## src/rtl/imem_load_ctrl_pkg.sv

```systemverilog
// Shared definitions for the instruction-memory load controller:
// default geometry, the NOP fill word and the controller state encoding.
package imem_load_ctrl_pkg;

  localparam int unsigned IMEM_ADDR_W = 8;
  localparam int unsigned IMEM_DATA_W = 32;

  // Word written over the whole memory before a new program streams in
  localparam logic [IMEM_DATA_W-1:0] NOP_WORD = '0;

  typedef enum logic [2:0] {
    ST_IDLE  = 3'd0,
    ST_CLEAR = 3'd1,
    ST_LOAD  = 3'd2,
    ST_DONE  = 3'd3,
    ST_ERR   = 3'd4
  } ld_state_e;

  function automatic int unsigned depth_of(input int unsigned addr_w);
    return 32'd1 << addr_w;
  endfunction

endpackage

```

## src/rtl/imem_load_ctrl.sv

```systemverilog
// Reprogramming sequencer for the instruction memory: holds the CPU, zero-fills
// every word, streams the loader's program from word 0, then releases the CPU.
import imem_load_ctrl_pkg::*;

module imem_load_ctrl #(
  parameter int unsigned ADDR_W = IMEM_ADDR_W,
  parameter int unsigned DATA_W = IMEM_DATA_W
) (
  input  logic              clk,
  input  logic              reset,
  input  logic              ld_start,
  input  logic              ld_valid,
  input  logic [DATA_W-1:0] ld_data,
  input  logic              ld_last,
  output logic              ld_ready,
  output logic              mem_we,
  output logic [ADDR_W-1:0] mem_waddr,
  output logic [DATA_W-1:0] mem_wdata,
  output logic              cpu_run,
  output logic              ld_busy,
  output logic [ADDR_W:0]   ld_count,
  output logic              ld_err
);

  localparam int unsigned DEPTH = depth_of(ADDR_W);
  localparam int unsigned CNT_W = ADDR_W + 1;

  ld_state_e         state_q, state_d;
  logic [CNT_W-1:0]  cnt_q, cnt_d;
  logic              ld_ready_q, ld_ready_d;
  logic              mem_we_q, mem_we_d;
  logic [ADDR_W-1:0] mem_waddr_q, mem_waddr_d;
  logic [DATA_W-1:0] mem_wdata_q, mem_wdata_d;
  logic              cpu_run_q, cpu_run_d;
  logic              ld_busy_q, ld_busy_d;
  logic [CNT_W-1:0]  ld_count_q, ld_count_d;
  logic              ld_err_q, ld_err_d;

  logic              cnt_full;
  logic              handshake;

  // cnt_q is the sweep address in CLEAR and the accepted-word count in LOAD
  assign cnt_full  = (cnt_q == CNT_W'(DEPTH));
  assign handshake = ld_valid & ld_ready_q;

  always_ff @(posedge clk) begin
    if (reset) begin
      state_q     <= ST_IDLE;
      cnt_q       <= '0;
      ld_ready_q  <= 1'b0;
      mem_we_q    <= 1'b0;
      mem_waddr_q <= '0;
      mem_wdata_q <= '0;
      cpu_run_q   <= 1'b1;
      ld_busy_q   <= 1'b0;
      ld_count_q  <= '0;
      ld_err_q    <= 1'b0;
    end else begin
      state_q     <= state_d;
      cnt_q       <= cnt_d;
      ld_ready_q  <= ld_ready_d;
      mem_we_q    <= mem_we_d;
      mem_waddr_q <= mem_waddr_d;
      mem_wdata_q <= mem_wdata_d;
      cpu_run_q   <= cpu_run_d;
      ld_busy_q   <= ld_busy_d;
      ld_count_q  <= ld_count_d;
      ld_err_q    <= ld_err_d;
    end
  end

  always_comb begin
    state_d     = state_q;
    cnt_d       = cnt_q;
    ld_ready_d  = 1'b0;
    mem_we_d    = 1'b0;
    mem_waddr_d = mem_waddr_q;
    mem_wdata_d = mem_wdata_q;
    cpu_run_d   = cpu_run_q;
    ld_busy_d   = ld_busy_q;
    ld_count_d  = ld_count_q;
    ld_err_d    = ld_err_q;

    case (state_q)
      ST_IDLE, ST_ERR: begin
        if (state_q == ST_IDLE) begin
          cpu_run_d = 1'b1;
          ld_busy_d = 1'b0;
        end
        // A start request wins over any loader word presented alongside it
        if (ld_start) begin
          state_d     = ST_CLEAR;
          cnt_d       = CNT_W'(1);
          mem_we_d    = 1'b1;
          mem_waddr_d = '0;
          mem_wdata_d = DATA_W'(NOP_WORD);
          cpu_run_d   = 1'b0;
          ld_busy_d   = 1'b1;
          ld_count_d  = '0;
          ld_err_d    = 1'b0;
        end
      end

      ST_CLEAR: begin
        if (cnt_full) begin
          state_d    = ST_LOAD;
          cnt_d      = '0;
          ld_ready_d = 1'b1;
        end else begin
          mem_we_d    = 1'b1;
          mem_waddr_d = cnt_q[ADDR_W-1:0];
          mem_wdata_d = DATA_W'(NOP_WORD);
          cnt_d       = cnt_q + CNT_W'(1);
        end
      end

      ST_LOAD: begin
        ld_ready_d = 1'b1;
        if (handshake) begin
          if (cnt_full) begin
            // Program longer than the memory: drop the word and park in ERR
            state_d    = ST_ERR;
            ld_ready_d = 1'b0;
            ld_busy_d  = 1'b0;
            ld_err_d   = 1'b1;
          end else begin
            mem_we_d    = 1'b1;
            mem_waddr_d = cnt_q[ADDR_W-1:0];
            mem_wdata_d = ld_data;
            cnt_d       = cnt_q + CNT_W'(1);
            ld_count_d  = cnt_q + CNT_W'(1);
            if (ld_last) begin
              state_d    = ST_DONE;
              ld_ready_d = 1'b0;
            end
          end
        end
      end

      ST_DONE: begin
        // First DONE cycle carries the final write; release the CPU after a quiet cycle
        if (!mem_we_q) begin
          state_d   = ST_IDLE;
          cpu_run_d = 1'b1;
          ld_busy_d = 1'b0;
        end
      end

      default: state_d = ST_IDLE;
    endcase
  end

  assign ld_ready  = ld_ready_q;
  assign mem_we    = mem_we_q;
  assign mem_waddr = mem_waddr_q;
  assign mem_wdata = mem_wdata_q;
  assign cpu_run   = cpu_run_q;
  assign ld_busy   = ld_busy_q;
  assign ld_count  = ld_count_q;
  assign ld_err    = ld_err_q;

endmodule
```

## config.mk

```make
export PLATFORM = asap7
export DESIGN_NAME = imem_load_ctrl
export DESIGN_NICKNAME = d
export VERILOG_FILES = /design/src/rtl/imem_load_ctrl_pkg.sv /design/src/rtl/imem_load_ctrl.sv
export SDC_FILE = /design/constraint.sdc
export NUM_CORES = 1
export LEC_CHECK = 0
export BUFFER_PORTS_ARGS = -buffer_cell BUFx2_ASAP7_75t_R
export CORE_UTILIZATION = 45
export CORNER = BC
export DETAILED_ROUTE_END_ITERATION = 12
export GPL_ROUTABILITY_DRIVEN = 0
export PLACE_DENSITY = 0.7
export REMOVE_ABC_BUFFERS = 1
export SLEW_MARGIN = 20
export SYNTH_ARGS = -nofsm -noshare
export SYNTH_HDL_FRONTEND = slang
export SYNTH_SLANG_ARGS = --single-unit
export TNS_END_PERCENT = 50
```

## constraint.sdc

```tcl
# times in ps, capacitances in fF
create_clock -name clk -period 380 [get_ports clk]
set_input_delay 76 -clock clk [delete_from_list [all_inputs] [get_ports clk]]
set_output_delay 76 -clock clk [all_outputs]
set_load 2 [all_outputs]
```

; After elaboration in Yosys (flattened, before gate mapping)
; Index checks and enable logic that the tools add are counted.
[op_classes]
bitwise_logic = 1
add_sub_neg = 1
mux = 46
n_reduce_logical = 14
eq_ne = 14
[op_table]
columns = operator, n
row1 = two-way mux 32 bit, 4
row2 = one-hot mux 32 bit (3 select lines), 1
row3 = two-way mux 9 bit, 5
row4 = one-hot mux 9 bit (3 select lines), 1
row5 = two-way mux 8 bit, 3
row6 = one-hot mux 8 bit (3 select lines), 1
row7 = two-way mux 1 bit, 18
row8 = two-way mux 3 bit, 6
row9 = one-hot mux 9 bit (2 select lines), 1
row10 = AND reduction 5 bit, 3
row11 = inequality test 2 bit (second input constant), 7
row12 = one-hot mux 3 bit (4 select lines), 1
row13 = AND reduction 4 bit, 3
row14 = adder 9 x 1 -> 9 bit (second input constant), 1
row15 = == test 9 bit (second input constant), 1
row16 = == test 3 x 2 -> 1 bit (second input constant), 2
row17 = inequality test 3 bit (second input constant), 2
row18 = one-hot mux 1 bit (2 select lines), 3
row19 = one-hot mux 1 bit (3 select lines), 2
row20 = AND reduction 3 bit, 2
row21 = nonzero test 3 bit, 2
row22 = nonzero test 2 bit, 2
row23 = == test 3 x 1 -> 1 bit (second input constant), 1
row24 = == test 3 bit (second input constant), 1
row25 = other kinds (3), 3
[totals]
in_bits = 37
output_inout_bits = 54
elab_cells = 86
reg_bits = 66

; Depth between registers and ports, before layout
; Gate-level depths: netlist (run 1).
[logic_depth]
word_depth = 4
mapped_depth = 8
depth_no_buf = 5

; Least setup slack after synthesis (run 1)
; No wires, ideal clock.
[synth_timing]
kind = reg-to-reg
from = reg cnt_q[5]
to = reg mem_wdata_q[0], in the netlist mem_wdata[0]
setup_time_ps = 15.1
path_buffers = 2
period_less_slack_ps = 206.1
t_arrival_ps = 191.0
slack_ps = 173.9
required_time_ps = 364.9
path_stages_with_launch = 8
cell_sequence = DFFHQNx1 -> BUFx6f -> AND4x1 -> AND4x2 -> OA21x2 -> OA21x2 -> BUFx2 -> AO22x2
[synth_via]
elab_chain_cells = 3
elab_cells_between_ends = 4
classes_between = eq/ne: 3 / reduce/logical: 1
[synth_lines]
columns = item, line
row1 = "start, declared", imem_load_ctrl.sv:29  ; logic [CNT_W-1:0] cnt_q, cnt_d;
row2 = "start signal, assigned", imem_load_ctrl.sv:60  ; cnt_q <= cnt_d;
row3 = == test 9 bit (*), imem_load_ctrl.sv:43  ; assign cnt_full = (cnt_q == CNT_W'(DEPTH));
row4 = inequality test 2 bit (no source line), -
row5 = AND reduction 5 bit (no source line) (*), -
row6 = "end signal, assigned", imem_load_ctrl.sv:64  ; mem_wdata_q <= mem_wdata_d;
row7 = "end, declared", imem_load_ctrl.sv:33  ; logic [DATA_W-1:0] mem_wdata_q, mem_wdata_d;
; Mark *: on every way between the ends. The rest lies on a longest branch, timed or not.
; A chain may end at the register's enable or synchronous reset.

; Worst setup path in the final report (run 1)
[layout_timing]
from = reg state_q[1]
to = reg mem_wdata_q[28], in the netlist mem_wdata[28]
[layout_via]
elab_chain_cells = 4
elab_cells_between_ends = 12
classes_between = eq/ne: 7 / mux: 1 / reduce/logical: 4
[layout_lines]
columns = item, line
row1 = "start, declared", imem_load_ctrl.sv:28  ; ld_state_e state_q, state_d;
row2 = "start signal, assigned", imem_load_ctrl.sv:59  ; state_q <= state_d;
row3 = == test 3 bit / logical NOT 3 bit (equally long branches), imem_load_ctrl.sv:84  ; case (state_q)
row4 = OR reduction 2 bit, imem_load_ctrl.sv:84
row5 = inequality test 2 bit (no source line) / nonzero test 3 bit (equally long branches), -
row6 = AND reduction 5 bit (no source line), -
; Several ways; a longest one is shown, not always the timed one.

==> results of run 1 <==
kinds of logic after synthesis:
family	after synthesis	synth area share, %
DFF	66	41.39
AOI/OAI and AO/OA	87	23.68
and+or+nand+nor	108	22.26
buffers and inverters	89	10.60
xor gates and xnor gates	6	2.070
synth_stat cells (all sizes together), types with 3 or more instances:
library cell  count  area, sq um
OR4               5       0.5103
NAND2            11       0.9623
AO22             32        4.636
INV              67        2.931
BUF              22        1.997
AND5              3       0.3499
OA211             5       0.5832
OAI21             8       0.9331
NOR2             17        1.604
OR2              17        1.487
AO221             8        1.166
OR3               8       0.6998
AOI21            10        1.166
AND3              8       0.6998
DFFHQN           66        19.25
AO32              3       0.3499
OR5              10        1.166
OA21              7       0.7144
XNOR2             5       0.8019
AND2             15        1.312
AND4             12        1.239
AO21             12        1.050
final timing paths:
check	to	slack (ps)	cells after the start
setup / recovery	mem_wdata[28]$_SDFFE_PP0P_	112	5
hold / removal	mem_wdata[25]$_SDFFE_PP0P_	40	2
setup reg to reg	mem_wdata[28]$_SDFFE_PP0P_	112	5
hold reg to reg	mem_wdata[27]$_SDFFE_PP0P_	46	2
stage by stage:
step	cells	instance area (sq um)	hold slack (ps)	utilization, %	total power [mW]
5_1_grt	514	54.76	35.81	54.29	0.6833
2_1_floorplan	334	44.50	43.83	-	0.4601
4_1_cts	514	54.76	38.61	54.29	0.6644
6_report	514	54.76	40.20	54.29	0.6625
3_3_place_gp	499	53.30	45.12	52.84	0.4988
3_5_place_dp	499	53.30	44.93	52.84	0.5001
registers in the layout, indices dropped and copies added (netlist names), 3 cells and up:
signal	cells
state_q	3
ld_count	9
mem_waddr	8
mem_wdata	32
cnt_q	9
layout by cell type (no fill, tap or decap):
cell	n
BUFx2	101
INVx1	67
DFFHQNx1	66
AO22x2	30
OR2x2	17
AND2x2	15
NOR2x1	15
AO21x1	12
NAND2x1	11
AND4x1	11
AOI21x1	10
OR5x1	10
OAI21x1	8
OR3x1	8
AND3x1	8
AO221x1	8
OA21x2	7
OR4x1	5
OA211x2	5
XNOR2x2	5
AND5x1	3
AO32x1	3
NOR2x2	2
AO22x1	2
BUFx12	2
AO211x2	1
XOR2x2	1
AND4x2	1
NAND3x1	1
NOR3x1	1
AOI211x1	1
BUFx4f	1
INVx3	1
BUFx3	1
layout make-up:
class | count | area [sq um] | area share, %
Multi-Input combinational cell | 201 | 22.32 | 40.76
Clock inverter | 1 | 0.07290 | 0.1331
Tap cell | 74 | 2.158 | 3.940
Inverter | 67 | 2.931 | 5.351
Clock buffer | 14 | 1.385 | 2.529
Timing Repair Buffer | 91 | 6.648 | 12.14
Sequential cell | 66 | 19.25 | 35.14
where the power goes:
| group | leakage, nW | switching [mW] | internal (mW) |
|---|---|---|---|
| clock network | 1.07 | 0.0914 | 0.0811 |
| logic | 22.5 | 0.120 | 0.0694 |
| registers | 10.8 | 0.0196 | 0.281 |
| total | 34.4 | 0.231 | 0.432 |
per-layer routing:
| metal | track usage (%) | part of all wire [%] | vias to the layer above |
|---|---|---|---|
| M7 | 0 | 0 | - |
| M2 | 19.56 | 45 | 1745 |
| M3 | 12.89 | 42 | 216 |
| M1 | - | - | 1380 |
| M6 | 0 | 0 | 0 |
| M4 | 2.768 | 10 | 38 |
| M5 | 2.807 | 2.6 | 0 |
worst register-to-register path, stage delays in order (launching register included):
cell	delay (ps)
DFFHQNx1	72
XOR2x2	38
NAND2x1	24
OA21x2	40
OA21x2	51
AO22x2	38
==> metrics.txt, run 1 <==
number of design-rule violations left by the first detailed-router iteration=121; result of the run=finished clean; wire length of the first global-routing pass=1.491 mm; worst-path cell chain=XOR2x2 > NAND2x1 > OA21x2 > OA21x2 > AO22x2; drt via density=6.574; total via count in the routed design=3379; worst path setup slack after routing=111.6 ps; largest incremental delay on the critical path=72 ps; Post-Place Setup Slack=97.07 ps; Crit path required time=418 ps; cell type with the highest occurrence count on the critical path=OA21x2; transition at the pin with the smallest max-transition slack=98.22 ps; number of global-route vias before repair=3140; Syn Std Cell Area=46.50 sq um; total negative setup slack=0 ps; first-pass iteration count of the detailed router=4; ANT nets after route=0; worst setup skew after layout=3.475 ps; global route total overflow=0; r2r startpoint=state_q[1]$_SDFFE_PP0P_; flip-flop and latch count after synthesis=66; part of the Yosys area used for sequential elements=41.39%; highest fanout seen on the critical path=32; CP Class=reg -> reg; synth-to-layout area growth=17.78%; cell at the slowest stage of the critical path=DFFHQNx1; wire length on M2=412 microns; height of the die=12.16 microns; startpoint of the worst hold path=ld_data[25]; worst min path class=in -> reg; detailed-route wire length=924 microns; cts-stage hold buffer count=0; fill cell count=514; Critical Path Source Type=flip-flop; Residual DRC=0; final-report max-slew violation count=0; fraction of layout instances using a drive strength above 1=43.18%; asr flop ratio synth=0%; synthesized area per cell=0.1306 sq um; final critical path time including I/O delays and setup=268.4 ps; average routed wire per standard cell=1.798 microns; total clock buffers created by CTS=9; number of port buffers=90; Post-layout nets=473; part of the cycle the worst path needs=70.63%; placed wire-length estimate after detailed placement=690.1 microns; overall die width=12.16 microns; number of buffer and inverter stages on the critical path=0; Max-slew headroom=69.31%; I/O pin total=91; ant diodes=0; number of max-capacitance violations reported=0; startpoint of the most critical setup path=state_q[1]$_SDFFE_PP0P_; Leak Pwr=34.41 nW; row count=37; distinct cell type count after synthesis=32; Post-CTS Setup Repair Bufs=0; top flip-flop cell by instance count after synthesis=DFFHQNx1; final setup vio count=0; Core ar.=100.9 sq um; Gates resized, CTS repair=0; clock sink count=66; endpoint type of the worst setup path=flip-flop; overall global routing resource usage=7.673%; clock input transition at the sequential cells of the worst setup and hold paths=23 ps; achievable clock frequency=3726 MHz; TritonCTS clock tree=done; clock root buffer=BUFx2; Warnings, synthesis=1; number of failing hold endpoints at the final stage=0; starting utilization of the core area=46.09%; largest net degree at the start of global routing=33; kind of cell adding the most delay to the critical path=compound AO/OA/AOI/OAI gates; data arrival time of the critical path=306 ps; H-tree depth=3; RSZ-0062 raised after global routing=no; clk buf depth=2; Clk Latency, worst-skew pair=45 ps; full die area=148.0 sq um; M3 Routed Length=389 microns; PwrDens=12100 mW/mm^2; cell count after synthesis=356; Max VDD drop=3848 uV; M4 Wirelength=97 microns
Power figures use the tool's default switching activity.
==> inputs of run 2 (changes only) <==
- clock period: 380 -> 250 ps (I/O delays scaled with it)
==> run 2 against run 1 <==
Clock skew is 0.46 ps higher; clock power up 94%; final area is 3.1% higher; critical path type unchanged.
==> metrics.txt, run 2 (synthesis gave the netlist of run 1 again) <==
Post-layout nets=486; clock sink count=66; total negative setup slack=0 ps; leading cell type in the layout, fill and taps excluded=BUFx2; placed cell count=512; Max-slew headroom=73.17%; RSZ-0062 raised after global routing=no; number of port buffers=90; H-tree depth=3; total via count in the routed design=3456; result of the run=finished clean; placed wire-length estimate after detailed placement=685 microns; final critical path time including I/O delays and setup=237.6 ps; number of design-rule violations left by the first detailed-router iteration=123; detailed-route wire length=931 microns; final core occ=55.95%; Post-Place Setup Slack=14.22 ps; worst-path cell chain=INVx1 > AND4x2 > OA21x2 > OA21x2 > AO22x2; commonest cells after routing, fill and taps aside=99 x BUFx2, 67 x INVx1, 66 x DFFHQNx1; worst min path class=in -> reg; worst setup skew after layout=3.939 ps; clock input transition at the sequential cells of the worst setup and hold paths=26 ps; number of cells in the finished layout apart from fillers=527; cell at the slowest stage of the critical path=OA21x2; relative contribution of combinational cells to total power=28.9%; Residual DRC=0; part of the cycle the worst path needs=95.05%; endpoint type of the worst setup path=flip-flop; worst path setup slack after routing=12.39 ps; PwrDens=19420 mW/mm^2; Leak Pwr=36.71 nW; clk buf depth=2; data arrival time of the critical path=275 ps; synth-to-layout area growth=21.39%; highest fanout seen on the critical path=32; I/O pin total=91; Core ar.=100.9 sq um; number of buffer and inverter stages on the critical path=1; full die area=148.0 sq um; clock root buffer=BUFx2; final setup vio count=0; Gates resized, CTS repair=0; final-report max-slew violation count=0; largest incremental delay on the critical path=50 ps; number of global-route vias before repair=3278; first-pass iteration count of the detailed router=2; Max VDD drop=6445 uV; drt via density=6.558; fraction of power consumed by the clock network=30.5%; overall global routing resource usage=7.843%; Post-CTS Setup Repair Bufs=0; global-route M3 utilization=13.17%; cell type with the highest occurrence count on the critical path=OA21x2; Crit path required time=287 ps; number of flip-flops under the largest register name=32; starting utilization of the core area=46.09%; final instance area=56.44 sq um; switching power=0.3632 mW; DP Area=54.50 sq um; busiest layer in global routing=M2; global-route track usage on M2=19.31%; TritonCTS clock tree=done; fraction of layout instances using a drive strength above 1=44.81%; number of max-capacitance violations reported=0; average routed wire per standard cell=1.767 microns; cts-stage hold buffer count=0; transition at the pin with the smallest max-transition slack=85.85 ps; total clock buffers created by CTS=9; Clk Latency, worst-skew pair=46 ps; Cell Int Power=0.7327 mW; Critical Path Source Type=flip-flop; overall die width=12.16 microns; number of failing hold endpoints at the final stage=0; ant diodes=0; global route total overflow=0; CP Class=reg -> reg; ANT nets after route=0; kind of cell adding the most delay to the critical path=compound AO/OA/AOI/OAI gates; fill cell count=546; part of the total power dissipated in sequential elements=40.7%; row count=37; height of the die=12.16 microns; wire length of the first global-routing pass=1.515 mm; largest net degree at the start of global routing=38; achievable clock frequency=4209 MHz; switching part of the total=33.14%; M4 usage in global routing=3.440%
[run 2: through the flow]
stage / total power [mW] / hold slack [ps]
final: 1.096 / 13.67
after global routing: 1.130 / 9.150
after CTS: 1.100 / 11.00
after detailed placement: 0.7779 / 44.86
after global placement: 0.7772 / 45.18
after floorplan: 0.6993 / 43.83
[run 2: area by class of cell]
class | count | area, sq um | area share (%)
Timing Repair Buffer | 104 | 7.844 | 13.90
Sequential cell | 66 | 19.25 | 34.10
Clock buffer | 13 | 1.793 | 3.177
Inverter | 67 | 2.931 | 5.192
Clock inverter | 2 | 0.1458 | 0.2583
Tap cell | 74 | 2.158 | 3.823
Multi-Input combinational cell | 201 | 22.32 | 39.55
[run 2: power by group through the flow]
stage               Combinational [mW]  Sequential, mW  Clock [mW]
finish                           0.316           0.446       0.334
global route                     0.331           0.447       0.351
CTS                              0.317           0.446       0.338
detailed placement               0.316           0.462           0
global placement                 0.315           0.462           0
floorplan                        0.229           0.470           0
[run 2: layer usage]
layer	up-vias	wire (microns)
M1	1406	-
M3	219	373
M2	1794	409
M5	0	31
M4	37	117
M6	0	0
M7	-	0
[run 2: final timing paths]
kind	endpoint	start	slack, ps	cells after the start
hold / removal	mem_wdata[31]$_SDFFE_PP0P_	ld_data[31]	14	2
hold reg to reg	mem_wdata[16]$_SDFFE_PP0P_	mem_wdata[16]$_SDFFE_PP0P_	46	2
setup reg to reg	mem_wdata[28]$_SDFFE_PP0P_	cnt_q[8]$_SDFFE_PP0P_	12	5
setup / recovery	mem_wdata[28]$_SDFFE_PP0P_	cnt_q[8]$_SDFFE_PP0P_	12	5
